`src/rtl/uart_tx.sv`:
```
// UART transmitter: start bit, LSB-first data, optional parity, stop bit(s); one-entry holding register for gapless frames.
// Define UART_TX_TWO_STOP_BITS_EN for two stop bits; default build sends one.
module uart_tx #(
  parameter int DATA_WIDTH = 8,
  parameter int DIV_WIDTH  = 16
) (
  input  logic                  clock_i,
  input  logic                  reset_i,
  input  logic                  send_i,
  input  logic [DATA_WIDTH-1:0] data_i,
  input  logic                  parity_bit_i,
  input  logic                  parity_even_i,
  input  logic [DIV_WIDTH-1:0]  clock_divider_i,
  output logic                  serial_o,
  output logic                  ready_o,
  output logic                  busy_o
);

`ifdef UART_TX_TWO_STOP_BITS_EN
  localparam int STOP_BITS = 2;
`else
  localparam int STOP_BITS = 1;
`endif
  localparam int BIT_W = $clog2(DATA_WIDTH + 1);

  typedef enum logic [2:0] {IDLE, START, DATA, PARITY, STOP} state_t;

  state_t                state_q;
  logic                  serial_q, ready_q, busy_q, send_q;
  logic [DATA_WIDTH-1:0] shift_q;
  logic                  par_en_q, par_q;
  logic [DIV_WIDTH-1:0]  div_q, cnt_q;
  logic [BIT_W-1:0]      bit_idx_q;
  logic                  stop_idx_q;
  logic                  hold_full_q, hold_par_en_q, hold_par_even_q;
  logic [DATA_WIDTH-1:0] hold_data_q;

  logic                  accept, bit_end, frame_end, load_hold, load_direct, store_hold;
  logic [DATA_WIDTH-1:0] ld_data;
  logic                  ld_par_en, ld_par_even;
  logic [DIV_WIDTH-1:0]  div_eff;

  always_comb begin
    accept      = send_i && !send_q && ready_q;
    bit_end     = (cnt_q == div_q - DIV_WIDTH'(1));
    frame_end   = (state_q == STOP) && bit_end && (stop_idx_q == 1'(STOP_BITS - 1));
    load_hold   = frame_end && hold_full_q;
    // A write landing on the final stop cycle with an empty holding register goes straight to the shifter.
    load_direct = accept && ((state_q == IDLE) || (frame_end && !hold_full_q));
    store_hold  = accept && !load_direct;
    ld_data     = load_hold ? hold_data_q     : data_i;
    ld_par_en   = load_hold ? hold_par_en_q   : parity_bit_i;
    ld_par_even = load_hold ? hold_par_even_q : parity_even_i;
    div_eff     = (clock_divider_i == '0) ? DIV_WIDTH'(1) : clock_divider_i;
  end

  always_ff @(posedge clock_i) begin
    if (!reset_i) begin
      state_q         <= IDLE;
      serial_q        <= 1'b1;
      ready_q         <= 1'b1;
      busy_q          <= 1'b0;
      send_q          <= 1'b1;
      shift_q         <= '0;
      par_en_q        <= 1'b0;
      par_q           <= 1'b0;
      div_q           <= DIV_WIDTH'(1);
      cnt_q           <= '0;
      bit_idx_q       <= '0;
      stop_idx_q      <= 1'b0;
      hold_full_q     <= 1'b0;
      hold_par_en_q   <= 1'b0;
      hold_par_even_q <= 1'b0;
      hold_data_q     <= '0;
    end else begin
      send_q <= send_i;
      if (store_hold) begin
        hold_full_q     <= 1'b1;
        hold_data_q     <= data_i;
        hold_par_en_q   <= parity_bit_i;
        hold_par_even_q <= parity_even_i;
        ready_q         <= 1'b0;
      end
      if (load_hold) begin
        hold_full_q <= 1'b0;
        ready_q     <= 1'b1;
      end
      if (load_direct || load_hold) begin
        state_q    <= START;
        serial_q   <= 1'b0;
        busy_q     <= 1'b1;
        cnt_q      <= '0;
        bit_idx_q  <= '0;
        stop_idx_q <= 1'b0;
        shift_q    <= ld_data;
        par_en_q   <= ld_par_en;
        par_q      <= ld_par_even ? ^ld_data : ~^ld_data;
        div_q      <= div_eff;
      end else if (state_q != IDLE) begin
        if (!bit_end) begin
          cnt_q <= cnt_q + DIV_WIDTH'(1);
        end else begin
          cnt_q <= '0;
          case (state_q)
            START: begin
              state_q   <= DATA;
              serial_q  <= shift_q[0];
              bit_idx_q <= '0;
            end
            DATA: begin
              if (bit_idx_q == BIT_W'(DATA_WIDTH - 1)) begin
                state_q    <= par_en_q ? PARITY : STOP;
                serial_q   <= par_en_q ? par_q : 1'b1;
                stop_idx_q <= 1'b0;
              end else begin
                shift_q   <= shift_q >> 1;
                serial_q  <= shift_q[1];
                bit_idx_q <= bit_idx_q + BIT_W'(1);
              end
            end
            PARITY: begin
              state_q    <= STOP;
              serial_q   <= 1'b1;
              stop_idx_q <= 1'b0;
            end
            STOP: begin
              if (stop_idx_q == 1'(STOP_BITS - 1)) begin
                state_q  <= IDLE;
                serial_q <= 1'b1;
                busy_q   <= 1'b0;
              end else begin
                stop_idx_q <= 1'b1;
              end
            end
            default: begin
              state_q  <= IDLE;
              serial_q <= 1'b1;
              busy_q   <= 1'b0;
            end
          endcase
        end
      end
    end
  end

  assign serial_o = serial_q;
  assign ready_o  = ready_q;
  assign busy_o   = busy_q;

endmodule

```
`config.mk`:
```
export PLATFORM = ihp-sg13g2
export DESIGN_NAME = uart_tx
export DESIGN_NICKNAME = d
export VERILOG_FILES = /design/src/rtl/uart_tx.sv
export SDC_FILE = /design/constraint.sdc
export NUM_CORES = 1
export LEC_CHECK = 0
export BUFFER_PORTS_ARGS = -buffer_cell sg13g2_buf_1
export CORE_MARGIN = 20
export CORE_UTILIZATION = 55
export CTS_CLUSTER_SIZE = 7
export DETAILED_ROUTE_END_ITERATION = 8
export PLACE_DENSITY = 0.9
export SLEW_MARGIN = 20
export SYNTH_ARGS = -nofsm -noshare
export SYNTH_HDL_FRONTEND = slang
export SYNTH_SLANG_ARGS = --single-unit
```
`constraint.sdc`:
```
create_clock -name clock_i -period 2.2 [get_ports clock_i]
set_clock_uncertainty 0.2 [all_clocks]
set_input_delay 0.11 -clock clock_i [delete_from_list [all_inputs] [get_ports clock_i]]
set_output_delay 0.11 -clock clock_i [all_outputs]
set_load 0.01 [all_outputs]
```
Word level (Yosys, flattened, before mapping)
Index checks and enable logic that the tools add are counted.
- $add $sub $neg: 3
- bitwise operators: 2
- equality and inequality tests: 13
- muxes and demuxes: 35
- reductions and logical operators: 33
- operator list (kind ; count):
    8-bit 2-to-1 mux ; 6
    16-bit 2-to-1 mux ; 2
    4-bit AND reduction ; 6
    1-bit 2-to-1 mux ; 18
    16-bit by 1-bit adder with 16-bit output (second input constant) ; 1
    16-bit == test ; 1
    16-bit logical NOT ; 1
    16-bit by 1-bit subtractor with 16-bit output (second input constant) ; 1
    3-bit case mux with 4 select lines ; 1
    3-bit 2-to-1 mux ; 3
    1-bit logical AND ; 8
    2-bit != test (second input constant) ; 4
    4-bit case mux with 2 select lines ; 1
    2-bit nonzero test ; 4
    8-bit XNOR reduction ; 1
    8-bit parity ; 1
    3-bit by 2-bit == test with 1-bit output (second input constant) ; 2
    1-bit case mux with 3 select lines ; 2
    3-bit nonzero test ; 2
    4-bit by 1-bit adder with 4-bit output (second input constant) ; 1
    4-bit by 3-bit == test with 1-bit output (second input constant) ; 1
    4-bit 2-to-1 mux ; 1
    2-bit OR reduction ; 2
    3-bit by 1-bit == test with 1-bit output (second input constant) ; 1
    11 further kinds ; 15
- register bits after elaboration: 65
- output and inout port bits: 3

Longest topological paths before layout
Gate-level depths: netlist of the first run.
- depth in word-level cells: 10
- gate-level depth with buffers: 12
- gate-level depth less buffers: 8

Least setup slack after synthesis of the first run
OpenSTA, ideal clock, no wires.
- path kind: flip-flop to flip-flop
- start point: register div_q[7]
- end point: register hold_data_q[1]
- setup time: 0.117 ns
- path buffers: 1
- stages on the path, launching flop included: 10
- arrival: 1.713 ns
- setup slack: 0.169 ns
- path through: dfrbpq_1 nor4_1 and4_1 mux2_1 a221oi_1 nand2_1 o21ai_1 buf_4 mux2_1 and2_1
- cells in the longest elaborated chain, start to end: 9
- RTL lines (item ; RTL line ; RTL):
    start, declared ; 32 ; logic [DIV_WIDTH-1:0] div_q, cnt_q;
    start signal, assigned ; 98 ; div_q <= div_eff;
    16-bit by 1-bit subtractor with 16-bit output ; 45 ; bit_end = (cnt_q == div_q - DIV_WIDTH'(1));
    16-bit == test ; 45 ;
    1-bit logical AND (2 in series) ; 46 ; frame_end = (state_q == STOP) && bit_end && (stop_idx_q == 1'(STOP_BITS - 1));
    1-bit logical AND ; 49 ; load_direct = accept && ((state_q == IDLE) || (frame_end && !hold_full_q));
    1-bit logical OR ; 49 ;
    1-bit logical AND ; 49 ;
    1-bit logical NOT ; 50 ; store_hold = accept && !load_direct;
    1-bit logical AND ; 50 ;
    end signal, assigned ; 79 ; hold_data_q <= data_i;
    end, declared ; 36 ; logic [DATA_WIDTH-1:0] hold_data_q;
Every way passes these cells.
A chain may end at the register's enable or synchronous reset.

Worst setup path in the final report of the first run
- start point: register div_q[1]
- end point: register div_q[12]
- cells in the longest elaborated chain, start to end: 8
- elaborated cells on any way between the ends: 9
- RTL lines (item ; RTL line ; RTL):
    16-bit by 1-bit subtractor with 16-bit output (*) ; 45 ;
    16-bit == test (*) ; 45 ;
    1-bit logical AND (*) (2 in series) ; 46 ;
    1-bit logical AND ; 49 ;
    1-bit logical OR ; 49 ;
    1-bit logical AND ; 49 ;
    1-bit logical OR (*) ; 88 ; if (load_direct || load_hold) begin
Every way passes the cells marked *; elsewhere a longest branch is shown, timed or not.

==> flow_metrics.tcl, run 1 <==
set metrics [dict create \
    status "finished, violations left" \
    violations "fanout limit, setup timing" \
    synth.largest_area_cell "dfrbpq_1" \
    p_int_uw 2610 \
    drtPass1Iterations 5 \
    gp_congestion 0.506 \
    avgSynthCellArea_um2 15.4 \
    hpwl_mm 11.2 \
    ys_ff_latch 64 \
    p_comb_share_pct 26.5 \
    pre_cts_ws_ps -59.7 \
    grt_antenna_before_repair 0 \
    die_y_um 155 \
    clk_path_buf_depth 2 \
    track_usage_pct 9.88 \
    postPlaceCellArea_um2 7930 \
    final_area_um2 9290 \
    hp-class "flip-flop to flip-flop" \
    synth_flop_cell "dfrbpq_1" \
    power_frac_clock_pct 25.2 \
    dieArea_um2 23900 \
    synth.top_cell.area_share_pct 43.3 \
    ant_nets 0 \
    worst_setup_path_end_kind "flip-flop" \
    synth.area.mux_share_pct 4.76 \
    synthXorXnorAreaFrac_pct 9.22 \
    period_share_pct 108 \
    synth_area_leaders "dfrbpq_1 43%, nand2_1 6.2%, xnor2_1 5.6%, a21oi_1 5.0%, mux2_1 4.8%" \
    cp.required_ps 2200 \
    clkSinkCount 64 \
    insertion_delay_ps 340 \
    p_switching_uw 994 \
    rsz0062_at_grt "true" \
    drcViolationCount 0 \
    setup_tns_ps -5720 \
    relSlewSlack_pct 86.5 \
    synth.cell_area_um2 7240 \
    cts_made_buffers 17 \
    die-width_um 155 \
    peakVddDrop_v 0.00308 \
    num_vias 4826 \
    clk_pin_slew_ps 30 \
    cts_tree "done" \
    start_util_pct 57.8 \
    worst_pin_slew_ps 338 \
    seq_power_share_pct 48.3 \
    synth_cells 470 \
    grt_max_degree 17 \
    path_class "flip-flop to flip-flop" \
    start_kind "flip-flop" \
    numPortBuffers 31 \
    cp_max_fo 7 \
    nNetsFinal 675 \
    yosys_warnings 1 \
    total_power_uw 3600 \
    synth_comb_area_leader "simple AND/OR/NAND/NOR gates" \
    fin_crit_ps 2380 \
    area_growth_pct 28.3 \
    synthSimpleGateAreaFrac_pct 27.3 \
    synth.distinct_cells 33 \
    synth_compound_gate_area_share_pct 10.6 \
    htree_levels 4 \
    overflow 0 \
    ios 32 \
    fin_ws_ps -178 \
    rows 29 \
    drt-vias-per-instance 7.49 \
    timing.fmax_mhz 420 \
    taps 0 \
    yosysMostFrequentCell "dfrbpq_1" \
    grt_pass1_vias 3913 \
    powerDensity_nw_per_um2 388 \
    antenna_cells 0 \
    power.leakage_uw 0.289 \
    swShare_pct 27.6 \
    yosysSeqAreaShare_pct 43.3 \
    setup-violations-final 60 \
    cts-root-buf "buf_4" \
    final_hold_viol_count 0 \
    coreArea_um2 12500 \
    synth_commonest_cells "64 x dfrbpq_1, 62 x nand2_1, 40 x a21oi_1" \
    drv_slew 0 \
    arrival_ps 2370 \
    drt_first_iter_violations 811 \
    cap_violations 0 \
    routed_wl_mm 22.5 \
    grt_pass1_wl_mm 26.7 \
    layout-drive-gt1-share_pct 13.2 \
    wire_per_inst_um 34.9 \
    drv_fanout 1 \
]
==> cells by family after synthesis <==
group                     count (synthesis)
DFF                                      64
and+or+nand+nor                         218
other                                     1
muxes                                    19
xor gates and xnor gates                 46
buffers and inverters                    42
AOI/OAI and AO/OA                        80
==> power by group through the flow <==
stage	clock network [uW]	logic [uW]	registers, uW
6_report	907	953	1740
5_1_grt	949	980	1740
4_1_cts	877	689	1730
3_5_place_dp	0	634	1740
3_3_place_gp	0	604	1740
2_1_floorplan	0	524	1710
==> per-stage QoR <==
step	utilization, %	instances	hold WS, ps
floorplan	-	533	6.75
global placement	63.3	568	78.1
detailed placement	63.3	568	90.3
CTS	70.5	615	99.3
global route	74.2	644	119
finish	74.2	644	91.3
==> final timing paths <==
path / slack [ps] / to / cells after the start / start
worst max register to register: -180 / div_q[12]$_SDFFE_PN0P_ / 12 / div_q[1]$_SDFFE_PN0P_
worst max-delay path: -180 / div_q[12]$_SDFFE_PN0P_ / 12 / div_q[1]$_SDFFE_PN0P_
worst min register to register: 90 / bit_idx_q[3]$_SDFFE_PP0P_ / 2 / bit_idx_q[3]$_SDFFE_PP0P_
worst min-delay path: 90 / bit_idx_q[3]$_SDFFE_PP0P_ / 2 / bit_idx_q[3]$_SDFFE_PP0P_
==> repair_timing <==
item                       in CTS  in global routing
hold endpoints to repair       38                  0
setup endpoints to repair      35                 61
pin swaps                       1                 29
gates cloned                    0                  0
setup buffers                   1                 29
hold buffers                   29                  0
gates resized for setup         4                 58
==> flip-flops by register name (all words and copies together), names as in the netlist, 3 cells and up <==
name	flops
bit_idx_q	4
cnt_q	16
div_q	16
hold_data_q	8
shift_q	8
state_q	3
==> critical path, cell delays in order (launching register included) <==
cell and delay, ps:
dfrbpq_2 220, nor4_2 190, buf_2 160, nand4_1 150, xnor2_1 170, buf_2 130
nor4_2 220, and4_2 270, o21ai_1 130, buf_2 150, buf_8 100, nand2_1 60
a21oi_1 90
==> layout make-up <==
cell class              count  area, um2
multi-input cells         363       3880
fillers                   425       3230
flip-flops and latches     64       3150
repair buffers            123       1330
tie cells                  64        464
clock buffers              17        392
inverters                  13       70.8
==> metal layers <==
| metal | track usage, % | vias up | routed length [um] |
|---|---|---|---|
| Metal5 | 0 | - | 148 |
| Metal1 | - | 1949 | - |
| Metal4 | 2.11 | 35 | 4930 |
| Metal2 | 26.6 | 2198 | 9540 |
| Metal3 | 12.8 | 644 | 7870 |
==> cell usage in the layout, fill, tap and decap left out, types with 24 or more instances in the layout <==
master	n
nor2_1	39
dfrbpq_1	58
o21ai_1	30
buf_1	68
nand2_1	50
tiehi	64
a21oi_1	31
xnor2_1	28
nand3_1	24
buf_8	25
dlygate4sd3_1	29
Power figures use the tool's default switching activity.
==> run 2, diff against run 1 <==
--- a/config.mk
+++ b/config.mk
@@ -6,11 +6,14 @@
 export NUM_CORES = 1
 export LEC_CHECK = 0
 export BUFFER_PORTS_ARGS = -buffer_cell sg13g2_buf_1
+export CELL_PAD_IN_SITES_DETAIL_PLACEMENT = 0
+export CELL_PAD_IN_SITES_GLOBAL_PLACEMENT = 2
 export CORE_MARGIN = 20
-export CORE_UTILIZATION = 55
+export CORE_UTILIZATION = 36
 export CTS_CLUSTER_SIZE = 7
 export DETAILED_ROUTE_END_ITERATION = 8
-export PLACE_DENSITY = 0.9
+export PLACE_DENSITY = 0.88
+export RECOVER_POWER = 100
 export SLEW_MARGIN = 20
 export SYNTH_ARGS = -nofsm -noshare
 export SYNTH_HDL_FRONTEND = slang
==> run 2 against run 1 <==
- the flow finishes with violations (fanout limit)
- critical path depth down 1
- wire length down 36%
- via count down 26%
- flip-flop and latch count unchanged
- first-iteration DRC count down 82%
- power up 9.9%
- clock power up 65%
- maximum frequency up 13%
- core utilization down 26 points
- clock-buffer cell count unchanged
- sequential power about the same
- critical path type unchanged
- largest cell class unchanged
- largest power group unchanged
- highest routed layer is now Metal4
==> flow_metrics.tcl, run 2 (same netlist as run 1, synthesis figures left out) <==
set metrics [dict create \
    setup_tns_ps 0 \
    drv_slew 0 \
    ant_nets 0 \
    start_kind "flip-flop" \
    cap_violations 0 \
    worst_setup_path_end_kind "flip-flop" \
    drcViolationCount 0 \
    hp-class "flip-flop to flip-flop" \
    cts-root-buf "buf_8" \
    fill_cells 1132 \
    die-width_um 182 \
    cts_tree "done" \
    die_y_um 182 \
    num_vias 3576 \
    gp_congestion 0.493 \
    drt_first_iter_violations 146 \
    cp_max_fo 7 \
    htree_levels 4 \
    ios 32 \
    relSlewSlack_pct 90.9 \
    grt_pass1_vias 3738 \
    area_growth_pct 29.2 \
    top_regs "cnt_q x16, div_q x16" \
    layout-drive-gt1-share_pct 5.87 \
    path_cells "nor4_2 -> buf_2 -> nand3_1 -> o21ai_1 -> nand4_1 -> and4_1 -> o21ai_1 -> buf_8 -> buf_8 -> nand2_1 -> a21oi_1" \
    status "finished, violations left" \
    rsz0062_at_grt "false" \
    fin_crit_ps 2100 \
    start_util_pct 37.6 \
    final_hold_viol_count 0 \
    cp_slowest_cell "nand4_1" \
    worst_pin_slew_ps 227 \
    antenna_cells 0 \
    setup-violations-final 0 \
    clk_path_buf_depth 2 \
    taps 0 \
    arrival_ps 2060 \
    total_power_uw 3960 \
    power.leakage_uw 0.678 \
    path_buf_inv 3 \
    rows 36 \
    clkSinkCount 64 \
    max_stage_delay_ps 230 \
    coreArea_um2 19300 \
    path_class "flip-flop to flip-flop" \
    worst_path_dominant_cell_family "simple AND/OR/NAND/NOR gates" \
    drv_fanout 1 \
    timing.fmax_mhz 477 \
    grt_antenna_before_repair 0 \
    clk_pin_slew_ps 30 \
    grt_pass1_wl_mm 23.2 \
    drtPass1Iterations 4 \
    dieArea_um2 33100 \
    cts_made_buffers 17 \
    routed_wl_mm 14.5 \
    peakVddDrop_v 0.0128 \
    mostFrequentLayoutCells "71 x buf_1, 64 x dfrbpq_1, 64 x tiehi" \
    period_share_pct 95.4 \
    final_common_cell "buf_1" \
    drt-vias-per-instance 5.68 \
    overflow 0 \
    violations "fanout limit" \
    fin_util_pct 48.5 \
    nNetsFinal 661 \
    powerDensity_nw_per_um2 423 \
    numPortBuffers 31 \
    hpwl_mm 11.2 \
    wire_per_inst_um 23.0 \
    grt_max_degree 17 \
    cp.required_ps 2160 \
    track_usage_pct 6.14 \
    insertion_delay_ps 290 \
]
run 2: final timing paths:
check | from | to | slack, ps | depth (start not counted)
setup / recovery | div_q[1]$_SDFFE_PN0P_ | div_q[14]$_SDFFE_PN0P_ | 100 | 11
hold / removal | bit_idx_q[3]$_SDFFE_PP0P_ | bit_idx_q[3]$_SDFFE_PP0P_ | 90 | 2
setup reg to reg | div_q[1]$_SDFFE_PN0P_ | div_q[14]$_SDFFE_PN0P_ | 100 | 11
hold reg to reg | bit_idx_q[3]$_SDFFE_PP0P_ | bit_idx_q[3]$_SDFFE_PP0P_ | 90 | 2
run 2: power by group:
group | total (uW) | switching (uW) | internal (uW)
logic | 728 | 415 | 313
registers | 1730 | 50.8 | 1670
clock network | 1500 | 416 | 1090
total | 3960 | 882 | 3070
run 2: layer usage:
metal | global-route usage, % | vias up | wire [um]
Metal1 | - | 1919 | -
Metal3 | 10.2 | 59 | 6640
Metal5 | 0 | - | 0
Metal4 | 0.0405 | 0 | 339
Metal2 | 14.8 | 1598 | 7480
run 2: area by class of cell:
cell class	instances	area (um2)	area share (%)
clock buffer	17	749	8.01
sequential	64	3140	33.5
multi-input combinational	363	3780	40.4
tie	64	464	4.97
timing repair buffer	109	1150	12.3
inverter	13	70.8	0.757
run 2: metrics by stage:
step | instances | instance area [um2] | worst slack (ps) | hold WS, ps
2_1_floorplan | 533 | 7700 | 169 | 6.75
3_3_place_gp | 580 | 8080 | 82.4 | 78.4
3_5_place_dp | 580 | 8080 | 57.0 | 78.6
4_1_cts | 625 | 9290 | 37.1 | 86.2
5_1_grt | 630 | 9350 | 4.00 | 113
6_report | 630 | 9350 | 102 | 85.5
run 2: timing repair:
action                                 in CTS  in global routing
setup endpoints to repair                   0                 44
gates resized for setup                     0                  5
hold buffers                               28                  0
endpoints found under the hold margin      39                  0
setup buffers                               0                  5
run 2: worst register-to-register path, stage by stage, from the launching register on:
cell	delay, ps
dfrbpq_1	210
nor4_2	160
buf_2	140
nand3_1	130
o21ai_1	140
nand4_1	230
and4_1	190
o21ai_1	180
buf_8	140
buf_8	80
nand2_1	70
a21oi_1	110
==> run 3, diff against run 2 <==
--- a/config.mk
+++ b/config.mk
@@ -8,7 +8,7 @@
 export BUFFER_PORTS_ARGS = -buffer_cell sg13g2_buf_1
 export CELL_PAD_IN_SITES_DETAIL_PLACEMENT = 0
 export CELL_PAD_IN_SITES_GLOBAL_PLACEMENT = 2
-export CORE_MARGIN = 20
+export CORE_MARGIN = 22
 export CORE_UTILIZATION = 36
 export CTS_CLUSTER_SIZE = 7
 export DETAILED_ROUTE_END_ITERATION = 8
==> run 3 against run 2 <==
- the run still ends with fanout limit unresolved
- final cell count decreased by 0.48%
- sequential power about the same
- global-route usage decreased by 0.17 points
- largest cell class unchanged
- design area decreased by 0.62%
- critical path type unchanged
- clock-buffer cell count unchanged
- worst setup slack got worse by 4.9 ps
- critical endpoint is now hold_data_q[2]$_SDFFE_PN0P_
==> flow_metrics.tcl, run 3 (same netlist as run 1, synthesis figures left out) <==
set metrics [dict create \
    nNetsFinal 658 \
    start_util_pct 36.6 \
    crit_top_cell "mux2_1" \
    cts_made_buffers 17 \
    grt_pass1_wl_mm 23.1 \
    fill_cells 1188 \
    routed_wl_mm 14.4 \
    setup-violations-final 0 \
    start_kind "flip-flop" \
    track_usage_pct 5.97 \
    drt-vias-per-instance 5.71 \
    violations "fanout limit" \
    period_share_pct 95.6 \
    status "finished, violations left" \
    die_y_um 186 \
    power.leakage_uw 0.708 \
    reg2reg_from "div_q[1]$_SDFFE_PN0P_" \
    fin_ws_ps 96.9 \
    worst_setup_path_end_kind "flip-flop" \
    drv_fanout 1 \
    layout-drive-gt1-share_pct 7.02 \
    grt_max_degree 17 \
    numPortBuffers 31 \
    clk_path_buf_depth 2 \
    postPlaceCellArea_um2 8000 \
    final_hold_viol_count 0 \
    area_growth_pct 28.4 \
    grt_antenna_before_repair 0 \
    reg2reg_depth 11 \
    cts_tree "done" \
    ant_nets 0 \
    hold_slack_ps 82.8 \
    final_common_cell "buf_1" \
    path_cells "nor4_2 -> and4_1 -> mux2_1 -> a221oi_1 -> nand2_1 -> buf_1 -> o21ai_1 -> buf_2 -> buf_8 -> mux2_1 -> and2_1" \
    cp_slowest_cell "and4_1" \
    hp-class "flip-flop to flip-flop" \
    top_regs "cnt_q x16, div_q x16" \
    dieArea_um2 34500 \
    num_vias 3580 \
    path_class "flip-flop to flip-flop" \
    cp.required_ps 2180 \
    gp_congestion 0.490 \
    relSlewSlack_pct 85.6 \
    drt_first_iter_violations 144 \
    max_stage_delay_ps 220 \
    drcViolationCount 0 \
    hpwl_mm 11.1 \
    powerDensity_nw_per_um2 425 \
    setup_tns_ps 0 \
    fin_crit_ps 2100 \
    ff2ff_setup_slack_ps 100 \
    overflow 0 \
    cts-root-buf "buf_8" \
    timing.rr.end "hold_data_q[2]$_SDFFE_PN0P_" \
    path_buf_inv 3 \
    hold_depth 2 \
    peakVddDrop_v 0.00779 \
    arrival_ps 2080 \
    die-width_um 186 \
    clk_pin_slew_ps 30 \
    cap_violations 0 \
    timing.fmax_mhz 475 \
    coreArea_um2 19800 \
    worst_path_dominant_cell_family "simple AND/OR/NAND/NOR gates" \
    antenna_cells 0 \
    cp_max_fo 8 \
    mostFrequentLayoutCells "65 x buf_1, 64 x tiehi, 62 x nand2_1, 62 x dfrbpq_1, 40 x a21oi_1" \
    final_area_um2 9300 \
    drv_slew 0 \
    holdCritStartpoint "bit_idx_q[3]$_SDFFE_PP0P_" \
    worst_pin_slew_ps 361 \
    grt_pass1_vias 3721 \
    drtPass1Iterations 4 \
    taps 0 \
    ios 32 \
    wire_per_inst_um 23.0 \
    htree_levels 4 \
    rows 37 \
    whs_endpoint "bit_idx_q[3]$_SDFFE_PP0P_" \
    pre_cts_ws_ps 16.6 \
    insertion_delay_ps 300 \
    total_power_uw 3950 \
    clkSinkCount 64 \
]
## run 3: cell count changes in the layout (fill, tap and decap cells not counted), moves of 2 or more
cell	before	now
buf_1	71	65
dfrbpq_2	0	2
buf_8	7	4
buf_2	4	9
dfrbpq_1	64	62
## run 3: metal layers
metal	GRT usage, %	vias up	wire length, um
Metal2	15.0	1602	7690
Metal3	9.54	66	6400
Metal5	0	-	33
Metal4	0	2	282
Metal1	-	1910	-
## run 3: cell type report
| type | instances | area (um2) | share of cell area (%) |
|---|---|---|---|
| flip-flops and latches | 64 | 3140 | 33.8 |
| multi-input cells | 363 | 3780 | 40.6 |
| tie cells | 64 | 464 | 5.00 |
| clock buffers | 17 | 749 | 8.06 |
| inverters | 13 | 70.8 | 0.761 |
| repair buffers | 106 | 1100 | 11.8 |
## run 3: how the worst max path moves through the flow
| stage | slack, ps | endpoint | startpoint | cells past startpoint |
|---|---|---|---|---|
| 6_report | 100 | hold_data_q[2]$_SDFFE_PN0P_ | div_q[1]$_SDFFE_PN0P_ | 11 |
| 5_1_grt | -30 | shift_q[5]$_SDFFE_PN0P_ | div_q[1]$_SDFFE_PN0P_ | 11 |
| 4_1_cts | 3 | hold_data_q[7]$_SDFFE_PN0P_ | div_q[5]$_SDFFE_PN0P_ | 9 |
| 3_5_place_dp | 20 | shift_q[1]$_SDFFE_PN0P_ | div_q[5]$_SDFFE_PN0P_ | 10 |
| 3_3_place_gp | 40 | shift_q[1]$_SDFFE_PN0P_ | div_q[1]$_SDFFE_PN0P_ | 11 |
| 2_1_floorplan | 170 | hold_data_q[1]$_SDFFE_PN0P_ | div_q[7]$_SDFFE_PN0P_ | 9 |
## run 3: metrics by stage
stage               utilization, %  std cells
floorplan                        -        533
CTS                           46.5        620
finish                        46.9        627
global placement              40.4        575
global route                  46.9        627
detailed placement            40.4        575
## run 3: report_power, final
part	switching, uW	internal, uW
clock network	417	1090
registers	52.0	1680
logic	413	305
## run 3: worst min-delay path, stage by stage, from the launching register on
cell	delay, ps
dfrbpq_1	170
inv_1	40
nor3_2	30
## run 3: what timing repair did
item | 4_1_cts | 5_1_grt
pin swaps | 1 | 10
resized for setup | 0 | 12
gates cloned | 0 | 0
hold buffers | 28 | 0
endpoints found under the setup margin | 2 | 49
setup buffers | 0 | 7
hold endpoints to repair | 39 | 0
